==> config.mk <==
export PLATFORM = ihp-sg13g2
export DESIGN_NAME = spi_mem_loader
export DESIGN_NICKNAME = d
export VERILOG_FILES = /design/src/rtl/spi_loader_pkg.sv /design/src/rtl/spi_sync_edge.sv /design/src/rtl/spi_mem_loader.sv
export SDC_FILE = /design/constraint.sdc
export NUM_CORES = 1
export LEC_CHECK = 0
export ABC_AREA = 1
export BUFFER_PORTS_ARGS = -buffer_cell sg13g2_buf_2
export CAP_MARGIN = 5
export CORE_UTILIZATION = 57
export CTS_BUF_LIST = sg13g2_buf_16
export DETAILED_ROUTE_END_ITERATION = 8
export HOLD_SLACK_MARGIN = 0.05
export PLACE_DENSITY = 0.79
export SYNTH_ARGS = -nofsm -noshare
export SYNTH_HDL_FRONTEND = slang
export SYNTH_HIERARCHICAL = 1
export SYNTH_SLANG_ARGS = --single-unit
==> constraint.sdc <==
create_clock -name clk -period 1.39 [get_ports clk]
set_input_delay 0.0695 -clock clk [delete_from_list [all_inputs] [get_ports clk]]
set_output_delay 0.0695 -clock clk [all_outputs]
set_load 0.01 [all_outputs]
==> src/rtl/spi_loader_pkg.sv <==
// rtl/spi_loader_pkg.sv - shared types and constants for the SPI frame-memory loader
package spi_loader_pkg;

  typedef enum logic [2:0] {
    ST_IDLE,
    ST_CMD,
    ST_ADDR_HI,
    ST_ADDR_LO,
    ST_DATA,
    ST_DISCARD
  } state_t;

  localparam logic [7:0] DEF_CMD_WRITE    = 8'hF0;
  localparam logic [7:0] DEF_CMD_WRITE_AT = 8'hF1;
  localparam int         SYNC_DEPTH       = 2;

endpackage

==> src/rtl/spi_sync_edge.sv <==
// rtl/spi_sync_edge.sv - two-flop synchroniser plus history flop with edge detect
module spi_sync_edge
  import spi_loader_pkg::*;
#(
  parameter logic INIT = 1'b0
) (
  input  logic clk,
  input  logic rst,
  input  logic din,
  output logic level,
  output logic rise,
  output logic fall
);

  logic [SYNC_DEPTH-1:0] sync;
  logic                  hist;

  always_ff @(posedge clk) begin
    if (rst) begin
      sync <= {SYNC_DEPTH{INIT}};
      hist <= INIT;
    end else begin
      sync <= {sync[SYNC_DEPTH-2:0], din};
      hist <= sync[SYNC_DEPTH-1];
    end
  end

  assign level = sync[SYNC_DEPTH-1];
  assign rise  = level & ~hist;
  assign fall  = ~level & hist;

endmodule

==> src/rtl/spi_mem_loader.sv <==
// rtl/spi_mem_loader.sv - SPI slave command decoder driving sequential frame-memory byte writes
module spi_mem_loader
  import spi_loader_pkg::*;
#(
  parameter int         ADDR_W       = 9,
  parameter logic [7:0] CMD_WRITE    = DEF_CMD_WRITE,
  parameter logic [7:0] CMD_WRITE_AT = DEF_CMD_WRITE_AT
) (
  input  logic              clk,
  input  logic              rst,
  input  logic              spi_sclk,
  input  logic              spi_ss,
  input  logic              spi_mosi,
  output logic              spi_miso,
  output logic              mem_wr_en,
  output logic [ADDR_W-1:0] mem_wr_addr,
  output logic [7:0]        mem_wr_data,
  output logic              frame_done,
  output logic              busy
);

  logic sclk_lvl, sclk_rise, sclk_fall;
  logic ss_lvl, ss_end, ss_fall;
  logic mosi_lvl, mosi_rise, mosi_fall;

  spi_sync_edge #(.INIT(1'b0)) u_sclk (
    .clk(clk), .rst(rst), .din(spi_sclk), .level(sclk_lvl), .rise(sclk_rise), .fall(sclk_fall)
  );
  spi_sync_edge #(.INIT(1'b1)) u_ss (
    .clk(clk), .rst(rst), .din(spi_ss), .level(ss_lvl), .rise(ss_end), .fall(ss_fall)
  );
  spi_sync_edge #(.INIT(1'b0)) u_mosi (
    .clk(clk), .rst(rst), .din(spi_mosi), .level(mosi_lvl), .rise(mosi_rise), .fall(mosi_fall)
  );

  logic unused_edges;
  assign unused_edges = &{1'b0, sclk_lvl, ss_fall, mosi_rise, mosi_fall};

  state_t            state;
  logic [2:0]        cnt;
  logic [7:0]        shreg;
  logic [7:0]        tx;
  logic [7:0]        addr_hi;
  logic [ADDR_W-1:0] addr;
  logic              wrote;
  logic              frame_pend;

  logic [7:0] rx_byte;
  logic       bit_in;
  logic       byte_done;

  assign rx_byte   = {shreg[6:0], mosi_lvl};
  assign bit_in    = sclk_rise & ~ss_lvl;
  assign byte_done = bit_in & (cnt == 3'd7);
  assign spi_miso  = tx[7];
  assign busy      = ~ss_lvl;

  always_ff @(posedge clk) begin
    if (rst) begin
      state       <= ST_IDLE;
      cnt         <= '0;
      shreg       <= '0;
      tx          <= '0;
      addr_hi     <= '0;
      addr        <= '0;
      wrote       <= 1'b0;
      frame_pend  <= 1'b0;
      frame_done  <= 1'b0;
      mem_wr_en   <= 1'b0;
      mem_wr_addr <= '0;
      mem_wr_data <= '0;
    end else begin
      mem_wr_en  <= 1'b0;
      frame_pend <= ss_end & (state == ST_DATA) & wrote;
      frame_done <= frame_pend;

      if (bit_in) begin
        shreg <= rx_byte;
        cnt   <= cnt + 3'd1;
      end
      // The fall right after a completed byte presents the new MSB, so it must not shift.
      if (sclk_fall && !ss_lvl && cnt != 3'd0)
        tx <= {tx[6:0], 1'b0};
      if (byte_done)
        tx <= rx_byte;

      if (ss_lvl) begin
        state <= ST_IDLE;
        cnt   <= '0;
        shreg <= '0;
        tx    <= '0;
      end else begin
        case (state)
          ST_IDLE: begin
            state <= ST_CMD;
            wrote <= 1'b0;
          end
          ST_CMD: if (byte_done) begin
            if (rx_byte == CMD_WRITE) begin
              addr  <= '0;
              state <= ST_DATA;
            end else if (rx_byte == CMD_WRITE_AT) begin
              state <= ST_ADDR_HI;
            end else begin
              state <= ST_DISCARD;
            end
          end
          ST_ADDR_HI: if (byte_done) begin
            addr_hi <= rx_byte;
            state   <= ST_ADDR_LO;
          end
          ST_ADDR_LO: if (byte_done) begin
            addr  <= ADDR_W'({addr_hi, rx_byte});
            state <= ST_DATA;
          end
          ST_DATA: if (byte_done) begin
            mem_wr_en   <= 1'b1;
            mem_wr_addr <= addr;
            mem_wr_data <= rx_byte;
            addr        <= addr + ADDR_W'(1);
            wrote       <= 1'b1;
          end
          ST_DISCARD: ;
          default: state <= ST_IDLE;
        endcase
      end
    end
  end

endmodule

==> run_results.csv, run 1 <==
group,metric,value,unit
outcome,outcome,"finished, violations left",
outcome,violations,"fanout limit",
routing,num_vias,2426,
worst_setup_path,ff2ff_path_depth,7,
die,nWellTaps,0,
global_route,initial_antenna_violation_count,0,
worst_setup_path,crit_fanout,8,
global_route,grt.total_usage,0.0782,
global_route,grt_pass1_vias,2435,
hold_path,min_delay_path_depth,2,
global_route,gr-total-overflow,0,
power,power.ir.vdd_worst,0.00691,V
clock_network,number_of_sinks_handled_by_clock_tree_synthesis,60,
sta,hold_violations,0,
routing,drt-initial-drc-count,182,
sta,finalWorstPathRequiredPeriod,1250,ps
die,coreArea,8580,um^2
die,ios,26,
routing,viasPerCell,5.54,
placed_design,place_hpwl,6.65,mm
worst_setup_path,worst-setup-path-type,"reg2reg",
worst_setup_path,worst_setup_path_start_kind,"flop",
power,finalPower,4.81,mW
die,die_width,130,um
synthesis,synthesis.area,5170,um^2
clock_network,clkTransAtPathRegs,20,ps
clock_network,clock-root-buffer,"buf_16",
finish,finalNetCount,441,
worst_setup_path,worstPathRequired,1470,ps
routing,drt-pass1-iter-count,4,
die,initial_cell_density_of_the_core,0.603,
power,power_density,715,nW/um^2
sta,rsz0062_at_grt,"true",
routing,post_route_antenna_net_violation_count,0,
synthesis,postSynthAreaPerCell,16.2,um^2
clock_network,clock_latency_reported_for_the_late_side_of_the_worst_skew_pair,210,ps
worst_setup_path,reg2reg_slack,140,ps
sta,fin_ws,139,ps
die,die_area,17000,um^2
routing,drt-total-wl,9.06,mm
die,placementRows,24,
clock_network,cts_tree,"done",
clock_network,number_of_buffers_created_by_cts,17,
clock_network,cts.path.max_buffers,2,
global_route,pin_count_of_the_biggest_net_entering_global_routing,17,
sta,finalCritPeriodShare,0.900,
sta,max_slew.worst_pin.slew,343,ps
worst_setup_path,r2r_end,"addr[1]$_SDFFE_PP0P_",
synthesis,yosys_warnings,6,
die,die_y,130,um
hold_path,worst_hold_path_ep,"u_sclk/sync[1]$_SDFF_PP0_",
worst_setup_path,arrival,1330,ps
finish,final_layout_size_suffix_gt1_frac,0.176,
finish,layout.cell_area.non_filler,6720,um^2
placed_design,place_congestion,0.466,
sta,final.setup_skew,5.54,ps
worst_setup_path,regToRegStartpoint,"shreg[3]$_SDFFE_PP0P_",
routing,routedWlPerCell,20.7,um
sta,final-max-slew-violation-count,0,
placed_design,port-buffer-count,25,
power,p_leak,165,nW
placed_design,placedInstanceArea,5850,um^2
clock_network,cts-htree-levels,4,
finish,antenna_cells_inserted,0,
sta,setup-violations-final,0,
finish,syn_to_final_growth,30.0,%
sta,fmax,800,MHz
synthesis,synthesis.instances,319,
placed_design,dp_worst_setup_slack,109,ps
sta,fanout_violations,1,
hold_path,worstHoldStart,"u_sclk/sync[0]$_SDFF_PP0_",
global_route,global_route_wire_length_before_repair,15.0,mm
routing,post_route_drc,0,
sta,worst_relative_slew_slack,0.863,
worst_setup_path,end_kind,"flop",
sta,hold_ws,248,ps
run,drv.max_cap_violation_count,0,
hold_path,hp-class,"reg2reg",
## final cells by class
type | count | area [um^2]
tie cells | 60 | 435
clock inverters | 4 | 21.8
multi-input cells | 194 | 1790
fillers | 350 | 1860
flip-flops and latches | 60 | 2940
clock buffers | 17 | 771
repair buffers | 52 | 459
inverters | 51 | 308
## how the worst max path moves through the flow
| stage | start | end | slack (ps) | depth (start not counted) |
|---|---|---|---|---|
| floorplan | u_sclk/sync[1]$_SDFF_PP0_ | tx[1]$_SDFFE_PP0P_ | 260 | 9 |
| detailed placement | addr[0]$_SDFFE_PP0P_ | addr[8]$_SDFFE_PP0P_ | 110 | 8 |
| finish | shreg[3]$_SDFFE_PP0P_ | addr[1]$_SDFFE_PP0P_ | 140 | 7 |
| global placement | state[2]$_SDFFE_PP0P_ | mem_wr_addr[3]$_SDFFE_PP0P_ | 140 | 7 |
| global route | addr[0]$_SDFFE_PP0P_ | addr[8]$_SDFFE_PP0P_ | -8 | 8 |
| CTS | addr[0]$_SDFFE_PP0P_ | addr[8]$_SDFFE_PP0P_ | 90 | 8 |
## layer usage
layer | vias to the layer above | global-route usage | wire (um)
Metal1 | 1289 | - | -
Metal2 | 1062 | 0.210 | 5050
Metal3 | 75 | 0.113 | 3620
Metal4 | 0 | 0.00301 | 393
Metal5 | - | 0 | 0
## power by group
| part | switching, mW | internal [mW] |
|---|---|---|
| clock | 0.618 | 1.77 |
| combinational | 0.0523 | 0.0207 |
| sequential | 0.00622 | 2.34 |
## registers in the layout, summed over array words and instances (netlist names)
| register | flops |
|---|---|
| u_ss/sync | 2 |
| mem_wr_en | 1 |
| mem_wr_addr | 9 |
| u_ss/hist | 1 |
| shreg | 7 |
| u_mosi/sync | 2 |
| tx | 8 |
| u_sclk/hist | 1 |
| frame_done | 1 |
| state | 3 |
| mem_wr_data | 8 |
| addr | 9 |
| cnt | 3 |
| wrote | 1 |
| u_sclk/sync | 2 |
| frame_pend | 1 |
| addr_hi | 1 |
## what timing repair did
action | in CTS | in global routing
setup endpoints to repair | 0 | 10
setup buffers | 0 | 2
gates resized for setup | 0 | 1
hold buffers | 4 | 0
hold endpoints to repair | 5 | 0
## layout by cell type (no fill, tap or decap)
| master | n |
|---|---|
| nor2_1 | 17 |
| nor4_1 | 1 |
| buf_2 | 25 |
| nor4_2 | 1 |
| buf_1 | 23 |
| inv_1 | 44 |
| nor3_1 | 8 |
| inv_2 | 8 |
| nor2b_2 | 2 |
| nand2b_1 | 1 |
| and3_1 | 1 |
| a21oi_1 | 49 |
| nor3_2 | 2 |
| nor2b_1 | 3 |
| nand2_1 | 19 |
| inv_4 | 3 |
| tiehi | 60 |
| nor2_2 | 13 |
| nand3_1 | 8 |
| o21ai_1 | 55 |
| dlygate4sd3_1 | 4 |
| buf_16 | 17 |
| a22oi_1 | 7 |
| xor2_1 | 1 |
| nand2_2 | 6 |
| dfrbpq_1 | 60 |
## stage by stage
stage          utilization  setup TNS, ps  std cells
6_report             0.784              0        438
5_1_grt              0.784          -24.0        438
4_1_cts              0.782              0        436
3_3_place_gp         0.681              0        411
2_1_floorplan            -              0        375
3_5_place_dp         0.681              0        411
## critical path, cell delays in order, from the launching register on
cell and delay [ps]:
dfrbpq_1 240, inv_2 80, nor4_2 200, a21oi_1 140
nor2_2 90, buf_1 180, o21ai_1 100, a21oi_1 90
Note: power is estimated with default switching activity, not from simulation.
==> inputs of run 2 (changes only) <==
ABC_AREA = unset   (was 1)
==> run 2 against run 1 <==
The run still ends with fanout limit unresolved. Routed wire length up 3.3%. Cell count up 0.91%. Sequential power about the same. Combinational power down 5.7%. Largest cell class unchanged.
==> run_results.csv, run 2 <==
group,metric,value,unit
power,finalPower,4.82,mW
routing,metal3_length,3.49,mm
power,power_switching_share,0.141,
die,initial_cell_density_of_the_core,0.590,
synthesis,synthesis.area,5410,um^2
power,power.ir.vdd_worst,0.00452,V
worst_setup_path,regToRegStartpoint,"shreg[6]$_SDFFE_PP0P_",
routing,post_route_drc,0,
worst_setup_path,crit_fanout,7,
sta,setup-tns-final,0,ps
die,die_y,132,um
power,cell_internal_pwr,4.13,mW
hold_path,worst_hold_path_ep,"u_mosi/sync[1]$_SDFF_PP0_",
routing,viasPerCell,5.54,
hold_path,worstHoldStart,"u_mosi/sync[0]$_SDFF_PP0_",
clock_network,cts-htree-levels,4,
routing,num_vias,2450,
sta,fmax,774,MHz
routing,post_route_antenna_net_violation_count,0,
power,share_comb_of_total_power,0.014,
global_route,grt.total_usage,0.0791,
power,power_density,686,nW/um^2
placed_design,place.detailed.instances,415,
routing,drt-pass1-iter-count,4,
placed_design,place_hpwl,6.53,mm
worst_setup_path,arrival,1370,ps
worst_setup_path,ff2ff_path_depth,6,
power,power.share.sequential,0.488,
global_route,gr-total-overflow,0,
worst_setup_path,worst_setup_path_start_kind,"flop",
hold_path,hp-class,"reg2reg",
clock_network,clock-root-buffer,"buf_16",
worst_setup_path,worst-setup-path-type,"reg2reg",
finish,antenna_cells_inserted,0,
global_route,grt_pass1_vias,2429,
finish,layout_top_registers,"addr x9, mem_wr_addr x9",
sta,fanout_violations,1,
worst_setup_path,r2r_end,"addr[3]$_SDFFE_PP0P_",
placed_design,port-buffer-count,25,
die,nWellTaps,0,
finish,final_util,0.766,
routing,metal4_wirelength,418,um
placed_design,dp_worst_setup_slack,37.8,ps
sta,hold_violations,0,
routing,metal2Wirelength,5.45,mm
die,ios,26,
global_route,pin_count_of_the_biggest_net_entering_global_routing,17,
clock_network,clock_latency_reported_for_the_late_side_of_the_worst_skew_pair,220,ps
run,drv.max_cap_violation_count,0,
sta,hold_ws,260,ps
global_route,initial_antenna_violation_count,0,
worst_setup_path,reg2reg_slack,100,ps
finish,finish.cell_count_without_fillers,442,
die,die_width,132,um
die,coreArea,9160,um^2
finish,most-common-layout-cells,"tiehi (60), dfrbpq_1 (59), nand2_1 (48), a21oi_1 (35)",
routing,drt-initial-drc-count,141,
die,placementRows,25,
sta,final.setup_skew,13.5,ps
finish,finalNetCount,445,
sta,worst_relative_slew_slack,0.891,
placed_design,placedInstanceArea,6130,um^2
die,die_area,17500,um^2
sta,fin_ws,97.2,ps
hold_path,min_delay_path_depth,1,
outcome,violations,"fanout limit",
clock_network,number_of_sinks_handled_by_clock_tree_synthesis,60,
finish,layout.cell_area.non_filler,7020,um^2
synthesis,postSynthAreaPerCell,17.1,um^2
clock_network,number_of_buffers_created_by_cts,17,
sta,rsz0062_at_grt,"true",
power,total_switching_power,0.681,mW
outcome,outcome,"finished, violations left",
worst_setup_path,end_kind,"flop",
synthesis,synthesis.instances,316,
sta,finalWorstPathRequiredPeriod,1290,ps
clock_network,cts_tree,"done",
clock_network,clkTransAtPathRegs,20,ps
sta,max_slew.worst_pin.slew,274,ps
worst_setup_path,worstPathRequired,1470,ps
finish,layout.cells.most_common,"tiehi",
power,power.clock.fraction,0.498,
routing,drt-total-wl,9.36,mm
finish,syn_to_final_growth,29.8,%
global_route,global_route_wire_length_before_repair,15.1,mm
sta,finalCritPeriodShare,0.930,
routing,routedWlPerCell,21.2,um
clock_network,cts.path.max_buffers,2,
synthesis,yosys_warnings,6,
placed_design,place_congestion,0.480,
sta,setup-violations-final,0,
finish,fillCellCount,366,
finish,final_layout_size_suffix_gt1_frac,0.174,
sta,final-max-slew-violation-count,0,
power,p_leak,186,nW
[run 2: how the worst max path moves through the flow]
stage / from / end / slack [ps] / cells past startpoint
global route: u_sclk/sync[1]$_SDFF_PP0_ / addr[3]$_SDFFE_PP0P_ / -20 / 7
finish: shreg[6]$_SDFFE_PP0P_ / addr[3]$_SDFFE_PP0P_ / 100 / 6
detailed placement: shreg[6]$_SDFFE_PP0P_ / addr[3]$_SDFFE_PP0P_ / 40 / 6
CTS: shreg[6]$_SDFFE_PP0P_ / addr[3]$_SDFFE_PP0P_ / 30 / 6
floorplan: u_sclk/sync[1]$_SDFF_PP0_ / addr[8]$_SDFFE_PP0P_ / 120 / 10
global placement: shreg[6]$_SDFFE_PP0P_ / addr[4]$_SDFFE_PP0P_ / 130 / 6
[run 2: layer usage]
metal | global-route usage | up-vias | part of all wire
Metal3 | 0.107 | 75 | 0.37
Metal4 | 0.000538 | 0 | 0.045
Metal5 | 0 | - | 0
Metal1 | - | 1295 | -
Metal2 | 0.224 | 1080 | 0.58
[run 2: repair_timing]
item                                    CTS  global route
setup buffers                             0             2
endpoints found under the setup margin    0            13
endpoints found under the hold margin     4             0
gates resized for setup                   0             5
hold buffers                              4             0
[run 2: worst max-delay path, cell delays in order, from the launching register on]
cell and delay, ps:
dfrbpq_2 210, nand4_1 140, or4_1 200, a221oi_1 230, buf_2 180, a21o_1 140, a21oi_1 60
[run 2: power by group through the flow]
stage               combinational [mW]  clock, mW  sequential [mW]
detailed placement              0.0570          0             2.37
floorplan                       0.0433          0             2.36
global route                    0.0781       2.51             2.35
global placement                0.0558          0             2.36
finish                          0.0689       2.40             2.35
CTS                             0.0645       2.42             2.35
[run 2: cell type report]
type | instances | area [um^2] | share of cell area
timing repair buffer | 66 | 593 | 0.0845
clock inverter | 4 | 21.8 | 0.00310
tie | 60 | 435 | 0.0620
inverter | 14 | 76.2 | 0.0109
multi-input combinational | 221 | 2180 | 0.310
clock buffer | 17 | 771 | 0.110
sequential | 60 | 2940 | 0.419
==> inputs of run 3 (changes only) <==
CORE_UTILIZATION = 53   (was 57)
PLACE_DENSITY = 0.77   (was 0.79)
clock period = 1.1 ns   (was 1.39 ns; I/O delays follow)
==> run 3 against run 2 <==
The run ends with fanout limit, setup timing unresolved. Via count increased by 7.7%. Global-route usage is 0.13 points higher. Cell count increased by 10%. Critical path type unchanged. Register-to-register slack got worse by 230 ps. Flip-flop and latch count unchanged. Maximum frequency increased by 4.6%. Core utilization rose by 2.0 points.
==> run_results.csv, run 3 (synthesis gave the netlist of run 2 again) <==
group,metric,value,unit
run,drv.max_cap_violation_count,0,
worst_setup_path,worst-setup-path-type,"reg2reg",
routing,drt-pass1-iter-count,4,
routing,post_route_drc,0,
sta,fmax,809,MHz
routing,metal4_wirelength,491,um
sta,setup-violations-final,35,
clock_network,clkTransAtPathRegs,20,ps
clock_network,clock-root-buffer,"buf_16",
clock_network,number_of_buffers_created_by_cts,17,
die,die_width,136,um
die,placementRows,26,
sta,final.setup_skew,25.9,ps
worst_setup_path,arrival,1320,ps
routing,viasPerCell,5.43,
sta,fanout_violations,1,
die,initial_cell_density_of_the_core,0.548,
finish,antenna_cells_inserted,0,
clock_network,number_of_sinks_handled_by_clock_tree_synthesis,60,
worst_setup_path,crit_fanout,8,
global_route,gr-total-overflow,0,
finish,multi_input_area,2400,um^2
power,power.ir.vdd_worst,0.0100,V
finish,fillCellCount,372,
finish,most-common-layout-cells,"dfrbpq_1 (60), tiehi (60), buf_1 (56), buf_2 (39), nand2_2 (35)",
sta,finalWorstPathRequiredPeriod,1240,ps
power,p_leak,198,nW
clock_network,cts.path.max_buffers,2,
worst_setup_path,worst_setup_path_start_kind,"flop",
worst_setup_path,worstPathRequired,1190,ps
placed_design,port-buffer-count,25,
global_route,initial_antenna_violation_count,0,
placed_design,place_congestion,0.464,
die,ios,26,
routing,metal2Wirelength,6.36,mm
sta,finalCritPeriodShare,1.12,
clock_network,cts-htree-levels,4,
hold_path,hp-class,"reg2reg",
sta,worst_relative_slew_slack,0.906,
finish,layout_top_registers,"addr x9, mem_wr_addr x9",
routing,drt-initial-drc-count,164,
global_route,pin_count_of_the_biggest_net_entering_global_routing,17,
worst_setup_path,end_kind,"flop",
sta,hold_violations,0,
global_route,grt.total_usage,0.0805,
power,power_density,784,nW/um^2
outcome,violations,"fanout limit, setup timing",
global_route,global_route_wire_length_before_repair,16.1,mm
routing,post_route_antenna_net_violation_count,0,
finish,syn_to_final_growth,43.4,%
sta,setup-tns-final,-1890,ps
sta,final-max-slew-violation-count,0,
routing,drt-total-wl,10.5,mm
die,nWellTaps,0,
sta,rsz0062_at_grt,"true",
routing,metal3_length,3.65,mm
die,die_y,136,um
sta,max_slew.worst_pin.slew,236,ps
routing,num_vias,2638,
placed_design,place_hpwl,6.88,mm
power,finalPower,6.08,mW
die,coreArea,9860,um^2
finish,finalNetCount,489,
routing,routedWlPerCell,21.6,um
finish,final_layout_size_suffix_gt1_frac,0.286,
sta,fin_ws,-135,ps
die,die_area,18500,um^2
clock_network,cts_tree,"done",
finish,area.sequential,2940,um^2
sta,hold_ws,259,ps
global_route,grt_pass1_vias,2639,
outcome,outcome,"finished, violations left",
clock_network,clock_latency_reported_for_the_late_side_of_the_worst_skew_pair,220,ps
run 3: changes by cell type in the layout (fill, tap and decap cells not counted), sizes merged:
cell  delta
buf     +44
run 3: final cells by class:
class                   instances  share of cell area
flip-flops and latches         60               0.379
tie cells                      60              0.0562
multi-input cells             221               0.310
inverters                      14             0.00983
repair buffers                110               0.143
clock inverters                 4             0.00281
clock buffers                  17              0.0995
run 3: report_power, final:
part	switching [mW]	internal, mW	total (mW)
Sequential	0.00298	2.96	2.96
Clock	0.780	2.23	3.01
Combinational	0.0659	0.0380	0.104
Total	0.849	5.23	6.08
run 3: critical path: stages (launching register included):
cell and delay (ps):
dfrbpq_1 180, nand4_1 160, or4_1 200, a221oi_1 150
buf_2 150, buf_8 100, a21o_1 110, a21oi_2 60
run 3: final timing paths:
| path | startpoint | end | slack, ps | cells after the start |
|---|---|---|---|---|
| max | shreg[3]$_SDFFE_PP0P_ | addr[2]$_SDFFE_PP0P_ | -140 | 7 |
| min | u_sclk/sync[0]$_SDFF_PP0_ | u_sclk/sync[1]$_SDFF_PP0_ | 260 | 1 |
| max reg2reg | shreg[3]$_SDFFE_PP0P_ | addr[2]$_SDFFE_PP0P_ | -140 | 7 |
| min reg2reg | u_sclk/sync[0]$_SDFF_PP0_ | u_sclk/sync[1]$_SDFF_PP0_ | 260 | 1 |
run 3: per-layer routing:
metal | part of all wire | global-route usage | vias to the layer above
Metal1 | - | - | 1391
Metal2 | 0.61 | 0.227 | 1164
Metal3 | 0.35 | 0.106 | 83
Metal4 | 0.047 | 0.00458 | 0
Metal5 | 0 | 0 | -
run 3: what timing repair did:
item | in CTS | in global routing
setup buffers | 9 | 8
setup endpoints to repair | 35 | 43
gates cloned | 0 | 0
hold buffers | 4 | 0
pin swaps | 16 | 29
hold endpoints to repair | 5 | 0
resized for setup | 22 | 43
run 3: stage by stage:
step	cells	util	cell area (um^2)	setup slack, ps
CTS	482	0.759	7480	-164
global route	486	0.786	7750	-231
floorplan	372	-	5850	-165
global placement	449	0.652	6430	-86.4
detailed placement	449	0.652	6430	-135
finish	486	0.786	7750	-135
